**src/rtl/sparse_weight_encoder_2of4_pkg.sv**
```systemverilog
// Shared definitions for the 2:4 structured-sparse weight interface.
// Used by the encoder on the transmit side and by the PE weight loaders.
package sparse_pkg;

    localparam int SP_N   = 4;
    localparam int SP_NNZ = 2;
    localparam int SP_BW  = 4;

    typedef logic [1:0]      sp_idx_t;
    typedef logic [SP_N-1:0] sp_mask_t;

    typedef struct packed {
        logic [SP_NNZ-1:0][SP_BW-1:0] weights;
        sp_mask_t                     mask;
        logic                         last;
    } sp_group_t;

endpackage

```
**src/rtl/sparse_weight_encoder_2of4_top2_select.sv**
```systemverilog
// Combinational 2-of-4 magnitude selector.
// Keeps the two largest values (ties go to the lower position), reports the
// position mask, the kept values in ascending position order, and whether
// any dropped value was nonzero.
module sparse_top2_select
    import sparse_pkg::*;
#(
    parameter int BW = SP_BW
) (
    input  logic [SP_N-1:0][BW-1:0]   values,
    output sp_mask_t                  mask,
    output logic [SP_NNZ-1:0][BW-1:0] kept,
    output logic                      pruned
);

    logic [2:0] beats;
    sp_idx_t    slot;

    // Rank each position by how many others beat it, then pack survivors in position order
    always_comb begin
        mask   = '0;
        kept   = '0;
        pruned = 1'b0;
        beats  = '0;
        slot   = '0;
        for (int i = 0; i < SP_N; i++) begin
            beats = '0;
            for (int j = 0; j < SP_N; j++) begin
                if (j != i && ((values[j] > values[i]) || ((values[j] == values[i]) && (j < i)))) begin
                    beats = beats + 3'd1;
                end
            end
            if (beats < 3'(SP_NNZ)) begin
                mask[i] = 1'b1;
            end else if (values[i] != '0) begin
                pruned = 1'b1;
            end
        end
        for (int i = 0; i < SP_N; i++) begin
            if (mask[i]) begin
                if (slot < sp_idx_t'(SP_NNZ)) begin
                    kept[slot[0]] = values[i];
                end
                slot = slot + sp_idx_t'(1);
            end
        end
    end

endmodule

```
**src/rtl/sparse_weight_encoder_2of4.sv**
```systemverilog
// Transmit side of the 2:4 structured-sparse weight interface.
// Dense groups are registered in stage 1, reduced to their two largest values
// and pushed into a small output FIFO presented with valid/ready.
// Optional statistics counters are built when SPARSE_ENC_STATS_EN is defined.
module sparse_weight_encoder_2of4
    import sparse_pkg::*;
#(
    parameter int BW         = SP_BW,
    parameter int N          = SP_N,
    parameter int NNZ        = SP_NNZ,
    parameter int FIFO_DEPTH = 2
`ifdef SPARSE_ENC_STATS_EN
    ,
    parameter int CNT_W      = 16
`endif
) (
    input  logic                   gated_clk,
    input  logic                   reset,
    input  logic                   in_valid,
    output logic                   in_ready,
    input  logic [N-1:0][BW-1:0]   in_weights,
    input  logic                   in_last,
    output logic                   out_valid,
    input  logic                   out_ready,
    output logic [NNZ-1:0][BW-1:0] out_weights,
    output logic [N-1:0]           out_w_index,
    output logic                   out_last
`ifdef SPARSE_ENC_STATS_EN
    ,
    output logic [CNT_W-1:0]       pruned_cnt,
    output logic [CNT_W-1:0]       group_cnt
`endif
);

    localparam int PTR_W = (FIFO_DEPTH > 1) ? $clog2(FIFO_DEPTH) : 1;

    typedef logic [PTR_W-1:0] ptr_t;
    typedef logic [PTR_W:0]   cnt_t;

    logic                   s1_valid;
    logic [N-1:0][BW-1:0]   s1_weights;
    logic                   s1_last;

    sp_mask_t               sel_mask;
    logic [NNZ-1:0][BW-1:0] sel_kept;

    logic [NNZ-1:0][BW-1:0] fifo_weights [FIFO_DEPTH];
    sp_mask_t               fifo_mask    [FIFO_DEPTH];
    logic                   fifo_last    [FIFO_DEPTH];
    ptr_t                   wr_ptr;
    ptr_t                   rd_ptr;
    cnt_t                   count;

    logic                   push;
    logic                   pop;
    logic                   accept;

    assign out_valid = (count != '0);
    assign pop       = out_valid && out_ready;
    assign push      = s1_valid && ((count != cnt_t'(FIFO_DEPTH)) || pop);
    assign in_ready  = !reset && (!s1_valid || push);
    assign accept    = in_valid && in_ready;

`ifdef SPARSE_ENC_STATS_EN
    logic sel_pruned;
    logic fifo_pruned [FIFO_DEPTH];

    sparse_top2_select #(.BW(BW)) u_select (
        .values (s1_weights),
        .mask   (sel_mask),
        .kept   (sel_kept),
        .pruned (sel_pruned)
    );
`else
    sparse_top2_select #(.BW(BW)) u_select (
        .values (s1_weights),
        .mask   (sel_mask),
        .kept   (sel_kept),
        .pruned ()
    );
`endif

    // Stage-1 occupancy: filled on accept, emptied once its group moves into the FIFO
    always_ff @(posedge gated_clk) begin
        if (reset) begin
            s1_valid <= 1'b0;
        end else if (accept) begin
            s1_valid <= 1'b1;
        end else if (push) begin
            s1_valid <= 1'b0;
        end
    end

    // Stage-1 payload capture; contents are meaningless while s1_valid is low
    always_ff @(posedge gated_clk) begin
        if (accept) begin
            s1_weights <= in_weights;
            s1_last    <= in_last;
        end
    end

    // FIFO storage write of the selected group
    always_ff @(posedge gated_clk) begin
        if (push) begin
            fifo_weights[wr_ptr] <= sel_kept;
            fifo_mask[wr_ptr]    <= sel_mask;
            fifo_last[wr_ptr]    <= s1_last;
`ifdef SPARSE_ENC_STATS_EN
            fifo_pruned[wr_ptr]  <= sel_pruned;
`endif
        end
    end

    // FIFO pointers wrap naturally since depth is a power of two; count tracks occupancy
    always_ff @(posedge gated_clk) begin
        if (reset) begin
            wr_ptr <= '0;
            rd_ptr <= '0;
            count  <= '0;
        end else begin
            if (push) begin
                wr_ptr <= wr_ptr + ptr_t'(1);
            end
            if (pop) begin
                rd_ptr <= rd_ptr + ptr_t'(1);
            end
            case ({push, pop})
                2'b10:   count <= count + cnt_t'(1);
                2'b01:   count <= count - cnt_t'(1);
                default: count <= count;
            endcase
        end
    end

    // Present the FIFO head, forcing zeros whenever nothing is valid
    always_comb begin
        out_weights = '0;
        out_w_index = '0;
        out_last    = 1'b0;
        if (out_valid) begin
            out_weights = fifo_weights[rd_ptr];
            out_w_index = fifo_mask[rd_ptr];
            out_last    = fifo_last[rd_ptr];
        end
    end

`ifdef SPARSE_ENC_STATS_EN
    // Saturating statistics counted on each output transfer
    always_ff @(posedge gated_clk) begin
        if (reset) begin
            group_cnt  <= '0;
            pruned_cnt <= '0;
        end else if (pop) begin
            if (group_cnt != '1) begin
                group_cnt <= group_cnt + CNT_W'(1);
            end
            if (fifo_pruned[rd_ptr] && (pruned_cnt != '1)) begin
                pruned_cnt <= pruned_cnt + CNT_W'(1);
            end
        end
    end
`endif

endmodule
```
**config.mk**
```make
export PLATFORM = ihp-sg13g2
export DESIGN_NAME = sparse_weight_encoder_2of4
export DESIGN_NICKNAME = d
export VERILOG_FILES = /design/src/rtl/sparse_weight_encoder_2of4_pkg.sv /design/src/rtl/sparse_weight_encoder_2of4_top2_select.sv /design/src/rtl/sparse_weight_encoder_2of4.sv
export SDC_FILE = /design/constraint.sdc
export NUM_CORES = 1
export LEC_CHECK = 0
export BUFFER_PORTS_ARGS = -buffer_cell sg13g2_buf_2
export CELL_PAD_IN_SITES_DETAIL_PLACEMENT = 1
export CELL_PAD_IN_SITES_GLOBAL_PLACEMENT = 1
export CORE_UTILIZATION = 40
export CTS_CLUSTER_DIAMETER = 30
export DETAILED_ROUTE_END_ITERATION = 10
export GPL_TIMING_DRIVEN = 0
export PLACE_DENSITY_LB_ADDON = 0.12
export SLEW_MARGIN = 10
export SYNTH_ARGS = -nofsm -noshare
export SYNTH_HDL_FRONTEND = slang
export SYNTH_SLANG_ARGS = --single-unit
```
**constraint.sdc**
```tcl
create_clock -name gated_clk -period 1.5 [get_ports gated_clk]
set_input_delay 0.225 -clock gated_clk [delete_from_list [all_inputs] [get_ports gated_clk]]
set_output_delay 0.225 -clock gated_clk [all_outputs]
set_load 0.05 [all_outputs]
```
=== After elaboration in Yosys (flattened, before gate mapping) ===
Memory sizes are Yosys's and may differ from the RTL's. A register that Yosys moved wholly into a read port is not among the register bits.
Index checks and enable logic that the tools add are counted.

* $add $sub $neg: 14
* Magnitude comparators: 25
* Equal/unequal tests: 9
* Multiplexer cells: 49
* Reductions and logical operators: 20

{| class="wikitable"
|+ Operator list
! kind !! count
|-
| $mux W8 || 7
|-
| $gt A4 B4 Y1 || 12
|-
| $add A3 B1 Y3 const B || 8
|-
| $bwmux W8 || 3
|-
| $eq A4 B4 Y1 || 6
|-
| $mux W3 || 8
|-
| $mux W1 || 20
|-
| $mux W4 || 5
|-
| $demux W4 S1 || 3
|-
| $lt A3 B2 Y1 const B || 4
|-
| $logic_or A1 B1 Y1 || 8
|-
| $logic_and A1 B1 Y1 || 7
|-
| $add A2 B1 Y2 const B || 3
|-
| $lt A1 B2 Y1 const B || 3
|-
| $lt A2 B2 Y1 const B || 3
|-
| $reduce_bool A2 Y1 || 3
|-
| $mux W2 || 2
|-
| $pmux W2 S2 || 1
|-
| $ge A1 B1 Y1 const B || 3
|-
| $add A1 B1 Y1 const B || 2
|-
| $eq A2 B1 Y1 const B || 1
|-
| $eq A2 B2 Y1 const B || 1
|-
| $logic_not A1 Y1 || 2
|-
| $ne A2 B2 Y1 const B || 1
|-
| $sub A2 B1 Y2 const B || 1
|}

* Register bits: 22
* RAM bits: 26
* Input bits: 21
* Output and inout port bits: 15
* Word-level logic and storage cells: 129
* Memories kept: 3

{| class="wikitable"
|+ Memories
! memory !! depth !! bits a word !! read ports !! clocked after Yosys merged registers in !! write ports !! RTL line !! source
|-
| fifo_weights || 2 || 8 || 1 || 1 || 1 || sparse_weight_encoder_2of4.sv:47 || <nowiki>logic [NNZ-1:0][BW-1:0] fifo_weights [FIFO_DEPTH];</nowiki>
|-
| fifo_mask || 2 || 4 || 1 || 1 || 1 || sparse_weight_encoder_2of4.sv:48 || <nowiki>sp_mask_t fifo_mask [FIFO_DEPTH];</nowiki>
|-
| fifo_last || 2 || 1 || 1 || 1 || 1 || sparse_weight_encoder_2of4.sv:49 || <nowiki>logic fifo_last [FIFO_DEPTH];</nowiki>
|}

=== Longest topological paths before layout ===
Gate-level depths: netlist (run 1).

* Depth in word-level cells: 22
* Mapped depth: 11

=== Hierarchy ===
Synthesis (run 1) repeated with hierarchy kept, for this count alone.

* Cells, all modules: 333
* Area total of the unflattened synthesis: 5631.6 µm²

{| class="wikitable"
|+ Modules (own cells, without submodules)
! module !! times used !! cells an instance !! area each (µm²) !! seq. area each (µm²)
|-
| sparse_weight_encoder_2of4 || 1 || 172 || 3949.9 || 2400.5
|-
| sparse_top2_select || 1 || 161 || 1681.6 || 0.0
|}

=== Worst setup path before layout (run 1) ===
Ideal clock, no wire load.

* Path kind: register to register
* From: register count[0]
* To: register s1_weights[10] (netlist name)
* Library setup time: 122 ps
* Arrival time: 1389 ps
* Data required time: 1378 ps
* Path slack: -12 ps
* Cell stages (with the launch flop): 8
* Clock period less this slack: 1512 ps
* Path through: dfrbpq_1 -> nand2b_1 -> nor2_1 -> a21oi_1 -> and2_1 -> buf_1 -> buf_1 -> mux2_1

* Longest elaborated chain between the ends: 7
* Elaborated cells between the ends (all ways): 8

{| class="wikitable"
|+ RTL lines
! what !! RTL line !! source
|-
| from (decl) || sparse_weight_encoder_2of4.sv:52 || <nowiki>cnt_t count;</nowiki>
|-
| from (signal assigned) || sparse_weight_encoder_2of4.sv:128 || <nowiki>2'b10: count <= count + cnt_t'(1);</nowiki>
|-
| from (signal assigned) || sparse_weight_encoder_2of4.sv:129 || <nowiki>2'b01: count <= count - cnt_t'(1);</nowiki>
|-
| from (signal assigned) || sparse_weight_encoder_2of4.sv:130 || <nowiki>default: count <= count;</nowiki>
|-
| $reduce_bool A2 Y1 || sparse_weight_encoder_2of4.sv:58 || <nowiki>assign out_valid = (count != '0);</nowiki>
|-
| $logic_and A1 B1 Y1 || sparse_weight_encoder_2of4.sv:59 || <nowiki>assign pop = out_valid && out_ready;</nowiki>
|-
| $logic_or A1 B1 Y1 (*) || sparse_weight_encoder_2of4.sv:60 || <nowiki>assign push = s1_valid && ((count != cnt_t'(FIFO_DEPTH)) || pop);</nowiki>
|-
| $logic_and A1 B1 Y1 (*) || sparse_weight_encoder_2of4.sv:60 ||
|-
| $logic_or A1 B1 Y1 (*) || sparse_weight_encoder_2of4.sv:61 || <nowiki>assign in_ready = !reset && (!s1_valid || push);</nowiki>
|-
| $logic_and A1 B1 Y1 (*) || sparse_weight_encoder_2of4.sv:61 ||
|-
| named net in_ready || sparse_weight_encoder_2of4.sv:20 || <nowiki>output logic in_ready,</nowiki>
|-
| $logic_and A1 B1 Y1 (*) || sparse_weight_encoder_2of4.sv:62 || <nowiki>assign accept = in_valid && in_ready;</nowiki>
|-
| to (signal assigned) || sparse_weight_encoder_2of4.sv:97 || <nowiki>s1_weights <= in_weights;</nowiki>
|-
| to (decl) || sparse_weight_encoder_2of4.sv:41 || <nowiki>logic [N-1:0][BW-1:0] s1_weights;</nowiki>
|}

Mark *: on every way through the listed nets, which the timed path passes. The rest lies on a longest branch.
A chain may end at the register's enable or synchronous reset.

=== Final worst setup path (run 1) ===
* From: register s1_weights[0] (netlist name)
* To: memory fifo_weights[1][4] (netlist name)

* Longest elaborated chain between the ends: 22
* Elaborated cells between the ends (all ways): 72

{| class="wikitable"
|+ RTL lines
! what !! RTL line !! source
|-
| branches (longest 21 deep; another with $gt A4 B4 Y1) || n/a ||
|-
| $mux W8 (*) || sparse_weight_encoder_2of4_top2_select.sv:40 || <nowiki>if (mask[i]) begin</nowiki>
|-
| to (decl) || sparse_weight_encoder_2of4.sv:47 ||
|}

Every way passes the cells marked *.

==> results of run 1 <==
-- logic make-up after synthesis --
logic type | after synthesis
other | 1
AO/OA/AOI/OAI | 75
flip-flops | 49
buffers and inverters | 22
multiplexers | 27
XOR/XNOR | 2
AND/OR/NAND/NOR | 120
-- how the worst min path moves through the flow --
stage	slack, ps	from	to	depth (start not counted)
floorplan	280	reset	count[0]	1
global placement	290	fifo_mask[0][0]	fifo_mask[0][0]	2
detailed placement	300	fifo_mask[1][0]	fifo_mask[1][0]	2
CTS	130	in_weights[13]	s1_weights[13]	3
global route	120	in_weights[11]	s1_weights[11]	3
finish	140	in_weights[11]	s1_weights[11]	3
-- Yosys cell counts --
cell       n  share of area (%)
a21o_1     2               0.52
a21oi_1   42                7.8
a21oi_2    2               0.59
a221oi_1  11                3.3
a22oi_1    1               0.22
and2_1     5               0.93
and3_1     2               0.52
buf_1      8                1.2
buf_4      3               0.89
buf_8      2               0.97
dfrbpq_1  49                 49
inv_1      8               0.89
inv_2      1               0.15
mux2_1    24                8.9
mux2_2     3                1.2
nand2_1   33                4.9
nand2b_1  31                5.8
nand3_1    2               0.37
nand3b_1   2               0.52
nand4_1    1               0.22
nor2_1    31                4.6
nor2_2     1               0.22
nor2b_1    7                1.3
nor3_1     4               0.74
o21ai_1   17                3.2
or3_1      1               0.26
tiehi      1               0.15
xnor2_1    1               0.30
xor2_1     1               0.30
-- flip-flops by register name, summed over array words and instances (netlist names), named ones only --
| name | count |
|---|---|
| rd_ptr | 1 |
| s1_weights | 16 |
| fifo_last | 2 |
| fifo_weights | 16 |
| wr_ptr | 1 |
| fifo_mask | 8 |
| count | 2 |
| s1_last | 1 |
| s1_valid | 1 |
-- power by group --
part           total, mW  switching [mW]  internal [mW]
registers           2.44           0.168           2.27
clock network      0.555           0.319          0.236
logic               1.30           0.653          0.652
total               4.30            1.14           3.16
-- timing repair --
item                       in CTS  in global routing
pin swaps                      28                 11
gates resized for setup        29                 25
setup endpoints to repair      28                 33
setup buffers                  24                 27
-- layout make-up --
cell class	count	area, sq um	area share, %
Buffer	11	111	1.76
Clock inverter	7	38.1	0.605
Multi-Input combinational cell	224	2350	37.3
Tie cell	49	356	5.65
Sequential cell	49	2430	38.5
Clock buffer	9	131	2.07
Inverter	9	56.2	0.893
Timing Repair Buffer	92	835	13.3
-- worst max-delay path, cell delays in order (launching register included) --
cell and delay (ps):
dfrbpq_2 200, nand2b_1 100, o21ai_1 100, a221oi_1 110, or3_1 170, o21ai_1 150
buf_2 130, nand4_1 170, a21oi_2 140, a221oi_1 110, buf_2 120, a21oi_2 70
-- metrics by stage --
stage                     total power, mW  cell area, sq um
final                                4.30              6300
after global routing                 4.56              6300
after CTS                            4.17              6040
after detailed placement             3.48              5650
after global placement               3.42              5560
after floorplan                      3.18              5240
-- per-layer routing --
layer,global-route usage [%],up-vias
Metal1,-,1312
Metal4,0.131,0
Metal5,0,-
Metal3,10.6,49
Metal2,19.4,1109
==> impl_metrics.ini, run 1 <==
[critical_path]
rr_worst_depth = 11
startpoint = s1_weights[0]
r2r_slack_ps = -180
worstPathMaxFanout = 4
cp-start-kind = flip-flop
r2r-end = fifo_weights[1][4]
critical_path_class = flip-flop to flip-flop
crit_path_end = fifo_weights[1][4]
cp-end-kind = flip-flop
required_ps = 1610
arrival_ps = 1800
r2r_start = s1_weights[0]

[grt]
first_global_vias = 2589
grt_max_degree = 9
overflow = 0
grt_util_all_layers_pct = 7.25
grt_pass1_wl_um = 17300
antenna_found_initial = 0

[power]
cellPowerDensity_nw_per_um2 = 682
p_leak_nw = 319
vdd_ir_drop_max_mv = 7.98

[finish]
area_delta_synth_final_pct = 28.9
nNetsFinal = 466
fillers = 830
num_antenna_cells = 0
layout-drive-gt1-share_pct = 22.2
mostFrequentLayoutCell = buf_1
final_cell_mix = buf_1 (51), tiehi (49), buf_2 (43), a21oi_1 (36), dfrbpq_1 (35)
stdcell_count = 450
post-route-util_pct = 54.1

[drt]
post_drt_wl_per_cell_um = 24.5
routed-wl-metal4_um = 306
metal2_length_um = 6180
drt_iter0_drc = 119
viasPerCell = 5.49
route.metal3.wl_um = 4530
vias = 2470
drt_first_pass_iters = 4
drtAntennaViolNets = 0
top_layer = Metal4
drc_errors = 0
finalWirelength_um = 11000

[yosys]
synthMuxAreaShare_pct = 10.1
synth_compound_area_share_pct = 15.6
synth.distinct_cells = 29
synth_simple_gate_area_share_pct = 20.3
syn_avg_cell_area_sq_um = 16.5
synth_comb_area_leader = simple AND/OR/NAND/NOR gates
syn_inst = 296
synth_xor_area_share_pct = 0.594
syn_area_sq_um = 4890
ys_warn_count = 1
ys_seq_elements = 49
ys_seq_area_share_pct = 49.1

[sta]
fin_crit_ps = 1680
fin_skew_ps = 7.39
timing.final.ws_setup_ps = -182
fmax_mhz = 595
drv_fanout = 0
maxSlewHeadroom_pct = 91.0
drv_slew = 0
finalCritPeriodShare_pct = 112
finalHoldViolations = 0
setup_tns_ps = -2070
rsz0062_at_grt = yes
worstMarginPinSlew_ps = 226
timing.hold.ws_ps = 145
setup-violations-final = 18

[status]
status = finished with violations
violations = setup timing

[clocking]
htree_levels = 3
cts_hold_buf = 0
cts_max_path_buffers = 2
cts_tree = done
clock_sinks = 49
clk_latency_ps = 240
cts_buffers = 9
cts_root_buffer = buf_4
path_clk_slew_ps = 50

[worst_hold_path]
min_path_type = input port to flip-flop

[placement]
dp_slack_ps = -575
gp_congestion = 0.483
dp.cells = 392
hpwl_um = 7830
io_buffers = 35

[run]
max_cap_viol_count = 0

[die]
core_sq_um = 11600
io_pins = 36
fp.dieArea_sq_um = 21200
start_util_pct = 42.0
row_count = 28
taps = 0
die_h_um = 146
die_w_um = 146
No activity file was read; power rests on OpenSTA's default activity.
==> run 2: changes to the inputs <==
==> constraint.sdc (replaced) <==
create_clock -name gated_clk -period 1.5 [get_ports gated_clk]
set_input_delay 0.075 -clock gated_clk [delete_from_list [all_inputs] [get_ports gated_clk]]
set_output_delay 0.075 -clock gated_clk [all_outputs]
set_load 0.05 [all_outputs]
==> run 2 against run 1 <==
Against the previous run:
- the flow still finishes with violations (setup timing)
- die area did not move
- largest cell class unchanged
- final area rose by 1.4%
- combinational power barely moved
==> impl_metrics.ini, run 2 (synthesized netlist as in run 1, its figures left out) <==
[die]
taps = 0
fp.dieArea_sq_um = 21200
row_count = 28
core_sq_um = 11600
start_util_pct = 42.0
io_pins = 36
die_h_um = 146
die_w_um = 146

[finish]
fillers = 818
final_cell_mix = buf_1 (50), tiehi (49), buf_2 (41), a21oi_1 (36), dfrbpq_1 (36)
top_regs = fifo_weights x16, s1_weights x16, fifo_mask x8
area_delta_synth_final_pct = 30.7
num_antenna_cells = 0
mostFrequentLayoutCell = buf_1
post-route-util_pct = 54.9
stdcell_count = 454
layout-drive-gt1-share_pct = 21.4
nNetsFinal = 470
final_cell_area_sq_um = 6380

[grt]
grt_max_degree = 9
grt_util_all_layers_pct = 7.32
overflow = 0
antenna_found_initial = 0
grt_pass1_wl_um = 17500
first_global_vias = 2618

[placement]
io_buffers = 35
dp_slack_ps = -575
hpwl_um = 7830
dp.cells = 392
gp_congestion = 0.483
dpl-instance-area_sq_um = 5650

[critical_path]
arrival_ps = 1790
worstPathMaxFanout = 4
cp-end-kind = flip-flop
required_ps = 1610
cp-start-kind = flip-flop
critical_path_class = flip-flop to flip-flop

[sta]
maxSlewHeadroom_pct = 91.0
fmax_mhz = 597
fin_crit_ps = 1680
fin_skew_ps = 8.41
setup-violations-final = 18
finalHoldViolations = 0
timing.final.ws_setup_ps = -176
drv_fanout = 0
rsz0062_at_grt = yes
finalCritPeriodShare_pct = 112
worstMarginPinSlew_ps = 226
drv_slew = 0
timing.hold.ws_ps = 11.0
setup_tns_ps = -2030

[clocking]
htree_levels = 3
cts_root_buffer = buf_4
cts_tree = done
cts_max_path_buffers = 2
cts_buffers = 9
clock_sinks = 49
path_clk_slew_ps = 60
clk_latency_ps = 240

[status]
violations = setup timing
status = finished with violations

[worst_hold_path]
min_path_type = input port to flip-flop

[drt]
drt_first_pass_iters = 4
vias = 2485
drt_iter0_drc = 135
top_layer = Metal4
route.metal3.wl_um = 4470
finalWirelength_um = 11100
routed-wl-metal4_um = 275
metal2_length_um = 6310
drtAntennaViolNets = 0
post_drt_wl_per_cell_um = 24.3
drc_errors = 0
viasPerCell = 5.47

[power]
vdd_ir_drop_max_mv = 7.98
cellPowerDensity_nw_per_um2 = 675
p_leak_nw = 317
power_mw = 4.31

[run]
max_cap_viol_count = 0
## run 2: final timing paths
kind              slack, ps               start  depth (start not counted)            endpoint
hold / removal           10       in_weights[3]                          3       s1_weights[3]
setup reg to reg       -180       s1_weights[0]                         11  fifo_weights[1][4]
setup / recovery       -180       s1_weights[0]                         11  fifo_weights[1][4]
hold reg to reg         310  fifo_weights[0][6]                          2  fifo_weights[0][6]
## run 2: timing repair
action                                 4_1_cts  5_1_grt
pin swaps                                   28       10
gates resized for setup                     28       23
hold buffers                                 6        1
endpoints found under the hold margin        6        1
setup endpoints to repair                   20       32
setup buffers                               24       24
## run 2: power breakdown
group / internal [mW] / switching, mW / total, mW
registers: 2.27 / 0.166 / 2.43
clock network: 0.236 / 0.323 / 0.559
logic: 0.659 / 0.655 / 1.31
total: 3.16 / 1.14 / 4.31
## run 2: per-layer routing
metal	global-route usage, %	vias to the layer above
Metal4	0.131	0
Metal5	0	-
Metal1	-	1320
Metal2	19.7	1115
Metal3	10.6	50
## run 2: area by class of cell
cell class / instances / area (sq um) / area share, %
clock inverter: 7 / 38.1 / 0.597
multi-input combinational: 224 / 2350 / 36.7
clock buffer: 9 / 131 / 2.05
sequential: 49 / 2420 / 38.0
buffer: 11 / 111 / 1.73
timing repair buffer: 96 / 924 / 14.5
inverter: 9 / 56.2 / 0.881
tie: 49 / 356 / 5.57
## run 2: critical path: stages, from the launching register on
cell      delay, ps
dfrbpq_2        200
nand2b_1        100
o21ai_1         100
a221oi_1        110
or3_1           170
o21ai_1         150
buf_2           120
nand4_1         170
a21oi_2         140
a221oi_1        110
buf_2           120
a21oi_2          70
==> run 3: changes to the inputs <==
--- a/config.mk
+++ b/config.mk
@@ -6,6 +6,7 @@
 export NUM_CORES = 1
 export LEC_CHECK = 0
 export BUFFER_PORTS_ARGS = -buffer_cell sg13g2_buf_2
+export CAP_MARGIN = 20
 export CELL_PAD_IN_SITES_DETAIL_PLACEMENT = 1
 export CELL_PAD_IN_SITES_GLOBAL_PLACEMENT = 1
 export CORE_UTILIZATION = 40
==> constraint.sdc (replaced) <==
create_clock -name gated_clk -period 1.5 [get_ports gated_clk]
set_input_delay 0.3 -clock gated_clk [delete_from_list [all_inputs] [get_ports gated_clk]]
set_output_delay 0.3 -clock gated_clk [all_outputs]
set_load 0.05 [all_outputs]
==> run 3 against run 2 <==
Against the previous run:
- the flow still finishes with violations (setup timing)
- sequential power about the same
- global-route usage decreased by 0.099 points
- sequential share of layout area increased by 1.2 points
- via count decreased by 2.5%
- wire length decreased by 1.5%
- cell count decreased by 4.4%
- worst hold slack improved by 210 ps
- critical endpoint unchanged
- highest routed layer unchanged
==> impl_metrics.ini, run 3 (synthesized netlist as in run 1, its figures left out) <==
[critical_path]
critical_path_class = flip-flop to flip-flop
cp-start-kind = flip-flop
required_ps = 1620
rr_worst_depth = 11
arrival_ps = 1880
r2r_start = s1_weights[0]
startpoint = s1_weights[0]
cp-end-kind = flip-flop
worstPathMaxFanout = 4

[finish]
area_delta_synth_final_pct = 26.8
num_antenna_cells = 0
final_cell_area_sq_um = 6190
layout-drive-gt1-share_pct = 22.4
stdcell_count = 434
final_cell_mix = tiehi (49), buf_2 (40), buf_1 (37), a21oi_1 (34), dfrbpq_1 (34)
nNetsFinal = 450
top_regs = fifo_weights x16, s1_weights x16, fifo_mask x8
mostFrequentLayoutCell = tiehi

[die]
die_w_um = 146
start_util_pct = 42.0
core_sq_um = 11600
taps = 0
fp.dieArea_sq_um = 21200
row_count = 28
io_pins = 36
die_h_um = 146

[grt]
first_global_vias = 2605
antenna_found_initial = 0
grt_util_all_layers_pct = 7.23
grt_max_degree = 9
grt_pass1_wl_um = 17400
overflow = 0

[drt]
post_drt_wl_per_cell_um = 25.1
drt_first_pass_iters = 4
drc_errors = 0
vias = 2424
routed-wl-metal4_um = 277
drtAntennaViolNets = 0
finalWirelength_um = 10900
route.metal3.wl_um = 4510
viasPerCell = 5.59
drt_iter0_drc = 157
metal2_length_um = 6100

[sta]
drv_slew = 0
maxSlewHeadroom_pct = 90.8
rsz0062_at_grt = yes
finalHoldViolations = 0
fin_skew_ps = 8.13
timing.hold.ws_ps = 219
fin_crit_ps = 1760
finalCritPeriodShare_pct = 117
timing.final.ws_setup_ps = -262
worstMarginPinSlew_ps = 230
setup-violations-final = 17
drv_fanout = 0
fmax_mhz = 568
setup_tns_ps = -2450

[clocking]
clk_latency_ps = 240
cts_max_path_buffers = 2
path_clk_slew_ps = 60
cts_buffers = 9
htree_levels = 3
cts_root_buffer = buf_4
cts_hold_buf = 0
cts_tree = done
clock_sinks = 49

[placement]
dpl-instance-area_sq_um = 5650
dp.cells = 392
hpwl_um = 7830
gp_congestion = 0.483
io_buffers = 35

[worst_hold_path]
hp-start = in_weights[13]
min_path_type = input port to flip-flop
hold-path-cell-count = 3

[power]
cellPowerDensity_nw_per_um2 = 682
vdd_ir_drop_max_mv = 7.55
p_leak_nw = 330
power_mw = 4.23

[status]
status = finished with violations
violations = setup timing

[run]
max_cap_viol_count = 0
[run 3: metrics by stage]
step	worst slack, ps	utilization (%)
finish	-262	53.2
global route	-350	53.2
CTS	-139	52.2
detailed placement	-575	48.6
global placement	-233	47.8
floorplan	82.3	-
[run 3: cell type report]
type	count	area (sq um)
Tie cell	49	356
Clock buffer	9	131
Clock inverter	7	38.1
Sequential cell	49	2430
Buffer	11	111
Fill cell	821	5440
Multi-Input combinational cell	224	2340
Inverter	9	54.4
Timing Repair Buffer	76	733
[run 3: final timing paths]
path / slack, ps / end
max: -260 / fifo_weights[1][4]
min: 220 / s1_weights[13]
max reg2reg: -260 / fifo_weights[1][4]
min reg2reg: 310 / fifo_weights[0][6]
[run 3: where the power goes]
part | internal, mW | total (mW) | switching [mW]
combinational | 0.599 | 1.23 | 0.631
sequential | 2.27 | 2.44 | 0.171
clock | 0.236 | 0.556 | 0.320
[run 3: layer usage]
layer | part of all wire [%] | track usage [%] | vias to the layer above
Metal1 | - | - | 1281
Metal2 | 56 | 19.2 | 1102
Metal3 | 41 | 10.6 | 41
Metal4 | 2.5 | 0.218 | 0
Metal5 | 0 | 0 | -
[run 3: repair_timing]
action,4_1_cts,5_1_grt
endpoints found under the setup margin,28,34
resized for setup,29,25
setup buffers,25,12
pin swaps,29,11
[run 3: worst max-delay path, stage by stage, from the launching register on]
cell and delay [ps]:
dfrbpq_2 200, nand2b_1 100, o21ai_1 100, a221oi_1 110
or3_1 190, o21ai_1 160, buf_2 120, nand4_1 220
a21oi_2 160, a221oi_1 110, buf_2 120, a21oi_2 60
